$ cat src/rtl/alu_serial_addsub.sv
// Multi-cycle adder/subtractor: DIGIT bits per cycle through a registered carry,
// valid/ready on both sides, NZCV flags registered alongside the result.
module alu_serial_addsub #(
   parameter int unsigned WIDTH = 32,
   parameter int unsigned DIGIT = 8
) (
   input  logic             clk,
   input  logic             rst_n,
   input  logic             in_valid,
   output logic             in_ready,
   input  logic [WIDTH-1:0] a_in,
   input  logic [WIDTH-1:0] b_in,
   input  logic             cin,
   input  logic             sub,
   output logic             out_valid,
   input  logic             out_ready,
   output logic [WIDTH-1:0] diff,
   output logic             c,
   output logic             v,
   output logic             z,
   output logic             n
);

   localparam int unsigned N  = WIDTH / DIGIT;
   localparam int unsigned CW = $clog2(N + 1);
   localparam logic [CW-1:0] LAST = CW'(N);

   generate
      if (DIGIT == 0 || (WIDTH % DIGIT) != 0) begin : g_bad_digit
         $error("alu_serial_addsub: WIDTH must be a non-zero multiple of DIGIT");
      end
   endgenerate

   typedef enum logic [1:0] {IDLE, RUN, DONE} state_e;

   state_e           state_q, state_d;
   logic [WIDTH-1:0] a_q, a_d;
   logic [WIDTH-1:0] b_q, b_d;
   logic [WIDTH-1:0] res_q, res_d;
   logic             carry_q, carry_d;
   logic [CW-1:0]    cnt_q, cnt_d;
   logic             a_msb_q, a_msb_d;
   logic             b_msb_q, b_msb_d;
   logic [WIDTH-1:0] diff_q, diff_d;
   logic             c_q, c_d;
   logic             v_q, v_d;
   logic             z_q, z_d;
   logic             n_q, n_d;
   logic [DIGIT:0]   dsum;
   logic             fin;

   always_ff @(posedge clk or negedge rst_n) begin
      if (!rst_n) begin
         state_q <= IDLE;
         a_q     <= '0;
         b_q     <= '0;
         res_q   <= '0;
         carry_q <= 1'b0;
         cnt_q   <= '0;
         a_msb_q <= 1'b0;
         b_msb_q <= 1'b0;
         diff_q  <= '0;
         c_q     <= 1'b0;
         v_q     <= 1'b0;
         z_q     <= 1'b0;
         n_q     <= 1'b0;
      end else begin
         state_q <= state_d;
         a_q     <= a_d;
         b_q     <= b_d;
         res_q   <= res_d;
         carry_q <= carry_d;
         cnt_q   <= cnt_d;
         a_msb_q <= a_msb_d;
         b_msb_q <= b_msb_d;
         diff_q  <= diff_d;
         c_q     <= c_d;
         v_q     <= v_d;
         z_q     <= z_d;
         n_q     <= n_d;
      end
   end

   // RUN spends N cycles on digits plus one cycle publishing result and flags.
   assign fin = (state_q == RUN) && (cnt_q == LAST);

   always_comb begin
      state_d = state_q;
      case (state_q)
         IDLE:    if (in_valid)  state_d = RUN;
         RUN:     if (fin)       state_d = DONE;
         DONE:    if (out_ready) state_d = IDLE;
         default: state_d = IDLE;
      endcase
   end

   always_comb begin
      a_d     = a_q;
      b_d     = b_q;
      res_d   = res_q;
      carry_d = carry_q;
      cnt_d   = cnt_q;
      a_msb_d = a_msb_q;
      b_msb_d = b_msb_q;
      diff_d  = diff_q;
      c_d     = c_q;
      v_d     = v_q;
      z_d     = z_q;
      n_d     = n_q;
      dsum    = {1'b0, a_q[DIGIT-1:0]} + {1'b0, b_q[DIGIT-1:0]} + {{DIGIT{1'b0}}, carry_q};
      case (state_q)
         IDLE: begin
            if (in_valid) begin
               a_d     = a_in;
               b_d     = sub ? ~b_in : b_in;
               carry_d = cin ^ sub;
               cnt_d   = '0;
               a_msb_d = a_in[WIDTH-1];
               b_msb_d = sub ? ~b_in[WIDTH-1] : b_in[WIDTH-1];
            end
         end
         RUN: begin
            if (fin) begin
               diff_d = res_q;
               c_d    = carry_q;
               n_d    = res_q[WIDTH-1];
               z_d    = (res_q == '0);
               v_d    = (a_msb_q == b_msb_q) && (res_q[WIDTH-1] != a_msb_q);
            end else begin
               // New digit enters at the top so after N steps digit 0 sits at the bottom.
               res_d   = (res_q >> DIGIT) | (WIDTH'(dsum[DIGIT-1:0]) << (WIDTH - DIGIT));
               a_d     = a_q >> DIGIT;
               b_d     = b_q >> DIGIT;
               carry_d = dsum[DIGIT];
               cnt_d   = cnt_q + CW'(1);
            end
         end
         default: ;
      endcase
   end

   always_comb begin
      in_ready  = (state_q == IDLE);
      out_valid = (state_q == DONE);
      diff      = diff_q;
      c         = c_q;
      v         = v_q;
      z         = z_q;
      n         = n_q;
   end

endmodule
$ cat config.mk
export PLATFORM = ihp-sg13g2
export DESIGN_NAME = alu_serial_addsub
export DESIGN_NICKNAME = d
export VERILOG_FILES = /design/src/rtl/alu_serial_addsub.sv
export SDC_FILE = /design/constraint.sdc
export NUM_CORES = 1
export LEC_CHECK = 0
export BUFFER_PORTS_ARGS = -buffer_cell sg13g2_buf_2
export CAP_MARGIN = 20
export CORE_ASPECT_RATIO = 1.2
export CORE_MARGIN = 25
export CORE_UTILIZATION = 57
export CTS_BUF_LIST = sg13g2_buf_4 sg13g2_buf_8 sg13g2_buf_16
export CTS_CLUSTER_SIZE = 4
export DETAILED_ROUTE_END_ITERATION = 8
export PLACE_DENSITY = 0.81
export SETUP_SLACK_MARGIN = 0.1
export SYNTH_ARGS = -nofsm -noshare
export SYNTH_HDL_FRONTEND = slang
export SYNTH_SLANG_ARGS = --single-unit
$ cat constraint.sdc
create_clock -name clk -period 1.6 [get_ports clk]
set_input_delay 0.24 -clock clk [delete_from_list [all_inputs] [get_ports clk]]
set_output_delay 0.24 -clock clk [all_outputs]
set_load 0.02 [all_outputs]
==> flow_summary.ini, run 1 <==
[finish]
final_common_cell = dfrbpq_1
stdcell_area_um2 = 14700
final_cell_mix = 139 x dfrbpq_1, 118 x buf_2, 74 x o21ai_1, 74 x buf_1, 66 x nand2_1
syn_to_final_growth_pct = 22.0
finalNonFillerCells = 837
n_antenna_cell = 0
nets = 898
final_util_pct = 71.8
drive_gt1_share_pct = 20.7

[detailed_routing]
vias_per_cell = 6.14
wirelength_um = 23200
drtPass1Iterations = 4
first_iter_violations = 278
metal3_length_um = 9560
drc = 0
wl_metal2_um = 13000
ant_nets = 0
wire_per_inst_um = 27.8
vias = 5140
dr_wl_metal4_um = 723
dr.max_layer_used = Metal4

[power_and_ir_drop]
vdd_drop_max_mv = 37.1
cellLeakagePower_nw = 488
powerDensity_nw_per_um2 = 1060
switching_share_pct = 26.0
power_frac_comb_pct = 24.9
clock_power_share_pct = 27.2
p_switching_w = 0.00405
power_frac_seq_pct = 47.9
power.internal_w = 0.0115

[timing]
final_hold_viol_count = 0
worstMarginPinSlew_ps = 254
min_period_ps = 1320
fmax_ghz = 0.756
setup_tns_ps = 0
rsz0062_at_grt = no
skew_ps = 9.65
setup_violations = 0
slew_headroom_pct = 89.9
final_max_slew_viol_count = 0
period_share_pct = 82.7
drv_fanout = 1

[clock_network]
cts_tree = done
htreeDepth = 5
cts_sinks = 139
clk_latency_ps = 370
path_clk_slew_ps = 30
cts_setup_buffers = 0
cts-root-buf = buf_8
cts_buffers = 49
clock_tree.buffer_depth = 3

[job]
cap_violations = 0

[die]
die_h_um = 209
io_pins = 108
start_util_pct = 58.9
die_area_um2 = 38200
core_um2 = 20500
rows = 41
nWellTaps = 0
die-width_um = 183

[setup_path]
cp.required_ps = 1830
cp_num_buf_inv = 3
crit_path_end_kind = register
crit_arrival_ps = 1560
cp_top_family = simple AND/OR/NAND/NOR gates
cp_slowest_cell = dfrbpq_1
crit_path_frequent_cell = buf_1
critPathKind = register to register
worstPathCellList = nor3_2 > a21oi_1 > nand2b_1 > buf_2 > buf_1 > buf_1 > nand2_1 > o21ai_1
slowest_delay_ps = 230
cp_max_fo = 8
crit_path_start_kind = register

[grt]
grt_overflow = 0
grt_pass1_vias = 5278
grt_max_degree = 17
grt_usage_pct = 8.19
grt_first_pass_wirelength_um = 36300
antenna_found_initial = 0

[yosys]
yosysWarnings = 1
synth_fp_nets = 702
yosys.area.top_type = dfrbpq_1
syn_avg_cell_area_um2 = 19.1
synthCells = 632
ys_seq_elements = 139
synth.distinct_cells = 30
yosys.area.top_type_share_pct = 56.6
synth_area_um2 = 12000
synth-seq-area-share_pct = 56.6
netlist_top_cells_area = dfrbpq_1 57%, mux2_1 8.9%, o21ai_1 5.6%, xnor2_1 4.5%, a21oi_1 4.1%

[placed_design]
placed_cells = 777
detailedPlacementHpwl_um = 17800
numPortBuffers = 107
placedInstanceArea_um2 = 13100
place_congestion = 0.525

[worst_hold_path]
min_path_type = input pin to register

[run_status]
outcome = finished, violations left
violations = max-fanout violations
==> final cells by class <==
cell class	instances	area (um2)
clock inverter	11	59.9
timing repair buffer	193	1630
fill	840	5770
inverter	18	98.0
multi-input combinational	427	4590
sequential	139	6810
clock buffer	49	1500
==> path summary, 6_finish.rpt <==
| path | depth (start not counted) | end | slack (ps) | start |
|---|---|---|---|---|
| min | 3 | a_q[26] | 60 | a_in[26] |
| min reg2reg | 2 | a_q[16] | 280 | a_q[16] |
| max in group asynchronous | 4 | diff[23] | 930 | rst_n |
| min in group asynchronous | 1 | b_q[27] | 130 | rst_n |
| max reg2reg | 8 | b_q[17] | 280 | cnt_q[0] |
| max | 8 | b_q[17] | 280 | cnt_q[0] |
==> power by group through the flow <==
stage          Sequential, W  Clock, W  Combinational, W
2_1_floorplan        0.00737         0           0.00286
3_3_place_gp         0.00741         0           0.00365
3_5_place_dp         0.00748         0           0.00383
4_1_cts              0.00746   0.00425           0.00386
5_1_grt              0.00758   0.00443           0.00426
6_report             0.00745   0.00423           0.00386
==> tightest hold or removal path, stage by stage <==
cell and delay [ps]:
buf_2 60, inv_1 30, o21ai_1 50
==> metal layers <==
layer	up-vias	track usage, %
Metal3	110	11.8
Metal4	0	0.265
Metal5	-	0
Metal2	2355	21.8
Metal1	2675	-
==> registers in the layout, indices dropped and copies added (netlist names), 2 cells and up <==
name,count
res_q,32
b_q,32
a_q,32
diff,32
state_q,2
cnt_q,3
==> cell families (layout without fill, tap and decap cells) <==
group	after synthesis	after routing	synth area share [%]
xor gates and xnor gates	48	48	5.79
DFF	139	139	56.6
AOI/OAI and AO/OA	148	148	11.7
buffers and inverters	66	271	5.38
muxes	59	59	8.89
and+or+nand+nor	172	172	11.7
==> stage by stage <==
stage                     hold WS (ps)  setup slack (ps)  power, W
final                             58.6               277    0.0155
after global routing              52.0               191    0.0163
after CTS                         40.8               195    0.0156
after detailed placement           276               193    0.0113
after global placement             271               324    0.0111
after floorplan                    262               518    0.0102
==> synth_stat cells, drive strengths merged <==
| library cell | n |
|---|---|
| a21oi | 56 |
| xnor2 | 37 |
| nor2b | 3 |
| nand2b | 4 |
| xor2 | 11 |
| nand3b | 1 |
| nand3 | 10 |
| a221oi | 3 |
| nor2 | 40 |
| and3 | 1 |
| nor4 | 8 |
| inv | 18 |
| buf | 48 |
| nand2 | 66 |
| mux2 | 59 |
| or3 | 2 |
| nor3 | 4 |
| dfrbpq | 139 |
| and2 | 28 |
| or2 | 3 |
| o21ai | 74 |
| a22oi | 11 |
| nand4 | 2 |
| a21o | 4 |
==> what timing repair did <==
item,4_1_cts,5_1_grt
endpoints found under the hold margin,0,0
endpoints found under the setup margin,0,2
hold buffers,0,0
gates resized for setup,0,1
Note: power is estimated with default switching activity, not from simulation.
==> inputs of run 2 (changes only) <==
ABC_AREA = 1   (was not set)
CORE_UTILIZATION = 51   (was 57)
PLACE_DENSITY = 0.77   (was 0.81)
clock period = 1.2 ns   (was 1.6 ns; I/O delays follow)
==> run 2 against run 1 <==
Compared with the run above:
- the flow finishes with violations (max-fanout violations, negative setup slack)
- final cell count up 21%
- critical path depth up 7
- sequential cell count unchanged
- clock power up 35%
- highest routed layer is now Metal5
- wire length up 33%
- worst setup slack worse by 400 ps
- first-iteration DRC count up 78%
- largest power group is now combinational logic
- maximum frequency down 0.11%
- worst hold slack worse by 36 ps
- via count up 26%
- register-to-register slack worse by 400 ps
- largest cell class unchanged
- synthesized cell count up 15%
==> flow_summary.ini, run 2 <==
[yosys]
synth_comb_area_leader = simple AND/OR/NAND/NOR gates
yosysWarnings = 1
netlist_top_cells_area = dfrbpq_1 58%, o21ai_1 13%, nand2_1 9.0%, nand2b_1 3.4%, inv_1 3.2%
synth_fp_nets = 796
synthFlopType = dfrbpq_1
syn_avg_cell_area_um2 = 16.2
synth-seq-area-share_pct = 57.8
synth_compound_area_share_pct = 16.2
synth-simple-area-share_pct = 16.4
yosys.area.top_type = dfrbpq_1
synthCells = 726
yosys.area.top_type_share_pct = 57.8
synth_xor_area_share_pct = 2.09
synth.distinct_cells = 23
ys_seq_elements = 139
synthMuxAreaShare_pct = 1.08
ys_top_cells_by_count = 163 x o21ai_1, 146 x nand2_1, 139 x dfrbpq_1, 69 x inv_1, 44 x nand2b_1
synth_area_um2 = 11800
synth_most_common_cell = o21ai_1

[timing]
worst_slack_ps = -125
setup_violations = 7
period_share_pct = 110
drv_fanout = 1
skew_ps = 7.62
min_period_ps = 1320
fmax_ghz = 0.755
worstMarginPinSlew_ps = 292
rsz0062_at_grt = yes
slew_headroom_pct = 88.4
whs_ps = 22.9
setup_tns_ps = -411
final_hold_viol_count = 0
final_max_slew_viol_count = 0

[die]
die_h_um = 217
die-width_um = 189
rows = 43
die_area_um2 = 40900
io_pins = 108
core_um2 = 22500
nWellTaps = 0
start_util_pct = 52.5

[detailed_routing]
drtPass1Iterations = 5
wirelength_um = 30800
vias = 6460
vias_per_cell = 6.38
wire_per_inst_um = 30.4
first_iter_violations = 495
drc = 0
ant_nets = 0

[placed_design]
numPortBuffers = 107
detailedPlacementHpwl_um = 19200
placed_cells = 905
place_congestion = 0.564
place_ws_ps = -76.8

[clock_network]
cts-root-buf = buf_8
cts_buffers = 49
htreeDepth = 5
clk_latency_ps = 370
cts_sinks = 139
clock_tree.buffer_depth = 3
cts_tree = done
path_clk_slew_ps = 30

[finish]
syn_to_final_growth_pct = 47.6
multiInputGateArea_um2 = 4380
regArea_um2 = 6820
drive_gt1_share_pct = 30.7
final_util_pct = 77.4
n_antenna_cell = 0
nets = 1074
num-fill-cells = 790
final_cell_mix = 163 x o21ai_1, 135 x dfrbpq_1, 122 x buf_2
final_common_cell = o21ai_1
finalNonFillerCells = 1013

[setup_path]
crit_arrival_ps = 1570
reg2reg_to = res_q[31]
critPathKind = register to register
crit_path_frequent_cell = nand2_2
slowest_delay_ps = 190
crit_path_end_kind = register
r2r-start = b_q[0]
cp_slowest_cell = dfrbpq_2
cp_num_buf_inv = 0
worstPathCellList = nor2_2 > o21ai_1 > nand2_2 > nand2_2 > nand2_2 > nand2_2 > nand2_2 > nand2_2 > nand2_2 > nand3_1 > nand3_1 > nand2_1 > nand2_1 > nand3_1 > nand2_1
cp_top_family = simple AND/OR/NAND/NOR gates
crit_path_start_kind = register
ff2ff_setup_slack_ps = -120
reg2reg_depth = 15
cp.required_ps = 1450
cp_max_fo = 3

[power_and_ir_drop]
switching_share_pct = 29.1
power_frac_seq_pct = 38.2
clock_power_share_pct = 21.5
power.internal_w = 0.0189
power_frac_comb_pct = 40.3
cellLeakagePower_nw = 523
powerDensity_nw_per_um2 = 1530
p_switching_w = 0.00772
vdd_drop_max_mv = 27.1

[job]
cap_violations = 0

[grt]
grt_usage_pct = 8.43
antenna_found_initial = 0
grt_pass1_vias = 5911
grt_overflow = 0
grt_max_degree = 17
grt_first_pass_wirelength_um = 40000

[run_status]
violations = max-fanout violations, negative setup slack
outcome = finished, violations left

[worst_hold_path]
hp-start = out_ready
hold_depth = 3
min_path_type = input pin to register
min_to = state_q[1]
-- run 2: changes by cell type after synthesis, sizes merged, moves of 9 or more --
cell,before,now
a21oi,56,30
and2,28,0
inv,18,71
mux2,59,7
nand2,66,153
nand2b,4,44
nand3,10,19
nor2,40,11
o21ai,74,163
xnor2,37,9
-- run 2: layout make-up --
type / count / area share, %
clock buffers: 49 / 8.65
clock inverters: 11 / 0.344
inverters: 71 / 2.39
multi-input cells: 471 / 25.2
flip-flops and latches: 139 / 39.2
repair buffers: 272 / 24.2
-- run 2: logic make-up (layout without fill, tap and decap cells) --
| group | Yosys count | in the layout |
|---|---|---|
| AO/OA/AOI/OAI | 207 | 207 |
| XOR/XNOR | 17 | 17 |
| buffers and inverters | 116 | 403 |
| flip-flops | 139 | 139 |
| multiplexers | 7 | 7 |
| AND/OR/NAND/NOR | 240 | 240 |
-- run 2: worst max-delay path by stage --
stage                     startpoint   endpoint  slack [ps]  cells past startpoint
final                         b_q[0]  res_q[31]        -120                     15
after global routing          b_q[0]  res_q[31]        -200                     15
after CTS                     a_q[0]    carry_q          20                     14
after detailed placement  state_q[0]     a_q[3]         -80                      9
after global placement    state_q[0]   res_q[6]          20                      9
after floorplan               b_q[0]  res_q[31]          60                     15
-- run 2: routing by layer --
layer | vias up | GRT usage, % | routed length (um)
Metal1 | 3084 | - | -
Metal2 | 3050 | 22.5 | 16800
Metal3 | 324 | 12.2 | 11900
Metal4 | 2 | 0.118 | 2130
Metal5 | - | 0 | 3
-- run 2: per-stage QoR --
step	cell area [um2]	total power, W
finish	17400	0.0266
floorplan	11800	0.0142
global placement	13400	0.0163
global route	17400	0.0277
detailed placement	13400	0.0166
CTS	15300	0.0227
-- run 2: worst min-delay path, cell delays in order --
cell	delay, ps
buf_2	50
nand2b_1	60
nand2_1	60
-- run 2: power groups by stage --
stage / registers, W / logic, W / clock network, W
detailed placement: 0.0101 / 0.00653 / 0
floorplan: 0.0101 / 0.00406 / 0
global route: 0.0103 / 0.0115 / 0.00596
global placement: 0.0100 / 0.00625 / 0
finish: 0.0101 / 0.0107 / 0.00571
CTS: 0.0100 / 0.00700 / 0.00569
-- run 2: repair_timing --
| action | 4_1_cts | 5_1_grt |
|---|---|---|
| pin swaps | 5 | 60 |
| endpoints found under the setup margin | 96 | 124 |
| resized for setup | 24 | 213 |
| hold buffers | 7 | 1 |
| gates cloned | 0 | 0 |
| endpoints found under the hold margin | 7 | 1 |
| setup buffers | 21 | 19 |
==> inputs of run 3 (changes only) <==
PLACE_DENSITY = 0.78   (was 0.77)
==> run 3 against run 2 <==
Compared with the run above:
- the run still ends with max-fanout violations, negative setup slack unresolved
- power shrank 8.9%
- sequential cell count is the same
- clock power shrank 1%
- via count shrank 11%
- die area is the same
- count of clock-buffer cells in the layout is the same
- global-route usage shrank 0.68 points
- worst setup slack gained 100 ps
- combinational power shrank 21%
- register-to-register slack gained 100 ps
- largest cell class unchanged
==> flow_summary.ini, run 3 (same netlist as run 2, synthesis figures left out) <==
[finish]
stdcell_area_um2 = 16200
final_cell_mix = 163 x o21ai_1, 134 x dfrbpq_1, 132 x buf_2
drive_gt1_share_pct = 27.8
multiInputGateArea_um2 = 4320
final_common_cell = o21ai_1
syn_to_final_growth_pct = 37.3
nets = 1046
num-fill-cells = 932
regArea_um2 = 6820
n_antenna_cell = 0
finalNonFillerCells = 987

[setup_path]
critPathKind = register to register
crit_path_end_kind = register
cp.required_ps = 1440
crit_path_start_kind = register
crit_arrival_ps = 1460
cp_max_fo = 3

[die]
die-width_um = 189
rows = 43
start_util_pct = 52.5
io_pins = 108
die_h_um = 217
nWellTaps = 0
core_um2 = 22500
die_area_um2 = 40900

[power_and_ir_drop]
vdd_drop_max_mv = 14.7
finalPower_w = 0.0242
powerDensity_nw_per_um2 = 1500
cellLeakagePower_nw = 553

[timing]
min_period_ps = 1220
setup_violations = 3
whs_ps = 25.3
rsz0062_at_grt = yes
slew_headroom_pct = 90.1
setup_tns_ps = -50.0
final_hold_viol_count = 0
worst_slack_ps = -24.3
skew_ps = 8.38
period_share_pct = 102
final_max_slew_viol_count = 0
worstMarginPinSlew_ps = 249
fmax_ghz = 0.817
drv_fanout = 1

[detailed_routing]
drc = 0
vias_per_cell = 5.84
ant_nets = 0
wire_per_inst_um = 25.5
first_iter_violations = 300
wirelength_um = 25200
vias = 5762
drtPass1Iterations = 5

[placed_design]
place_congestion = 0.546
detailedPlacementHpwl_um = 17900
numPortBuffers = 107
placedInstanceArea_um2 = 13500
placed_cells = 905

[grt]
grt_pass1_vias = 5687
grt_first_pass_wirelength_um = 36900
grt_usage_pct = 7.75
grt_max_degree = 17
grt_overflow = 0
antenna_found_initial = 0

[clock_network]
clock_tree.buffer_depth = 3
htreeDepth = 5
clk_latency_ps = 370
cts_tree = done
cts-root-buf = buf_8
path_clk_slew_ps = 20
cts_sinks = 139
cts_buffers = 49

[run_status]
violations = max-fanout violations, negative setup slack
outcome = finished, violations left

[worst_hold_path]
min_path_type = input pin to register

[job]
cap_violations = 0
[run 3: cell count changes in the layout (fill, tap and decap cells not counted), sizes merged]
cell,before,now
inv,82,84
dlygate4sd3,8,7
buf,313,286
[run 3: path summary, 6_finish.rpt]
kind	start	to	slack [ps]	cells past startpoint
hold / removal	b_in[27]	b_q[27]	30	3
max in group asynchronous	rst_n	res_q[19]	630	3
min in group asynchronous	rst_n	res_q[8]	190	2
hold reg to reg	res_q[25]	res_q[17]	280	2
setup reg to reg	a_q[0]	carry_q	-20	14
setup / recovery	a_q[0]	carry_q	-20	14
[run 3: stage by stage]
stage	worst slack, ps	utilization (%)
3_3_place_gp	-8.87	60.3
2_1_floorplan	62.8	-
3_5_place_dp	-60.2	60.3
6_report	-24.3	72.0
4_1_cts	-16.9	68.3
5_1_grt	-116	72.0
[run 3: cell type report]
type | instances | area share (%)
clock buffers | 49 | 9.29
flip-flops and latches | 139 | 42.1
repair buffers | 244 | 19.0
clock inverters | 13 | 0.437
multi-input cells | 471 | 26.7
inverters | 71 | 2.50
[run 3: metal layers]
layer / track usage (%) / vias to the layer above / wire length (um)
Metal3: 11.9 / 145 / 10500
Metal4: 0.278 / 0 / 975
Metal1: - / 3017 / -
Metal5: 0 / - / 0
Metal2: 19.7 / 2600 / 13700
[run 3: repair_timing]
| action | in CTS | in global routing |
|---|---|---|
| hold buffers | 7 | 0 |
| setup endpoints to repair | 115 | 81 |
| setup buffers | 3 | 10 |
| resized for setup | 25 | 92 |
| pin swaps | 3 | 21 |
| endpoints found under the hold margin | 7 | 0 |
| cloned | 0 | 0 |
[run 3: power breakdown]
part | switching, W | internal, W
clock network | 0.00166 | 0.00398
registers | 0.000739 | 0.00934
logic | 0.00430 | 0.00418
total | 0.00670 | 0.0175
[run 3: worst max-delay path, cell delays in order, from the launching register on]
cell	delay, ps
dfrbpq_2	210
nor2_2	40
o21ai_1	150
nand2_2	80
nand2_2	50
nand2_2	50
nand2_2	40
nand2_2	50
nand2_2	40
nand2_2	40
nand3_1	60
nand3_1	120
nand3_1	60
nand2_1	60
a21oi_1	60
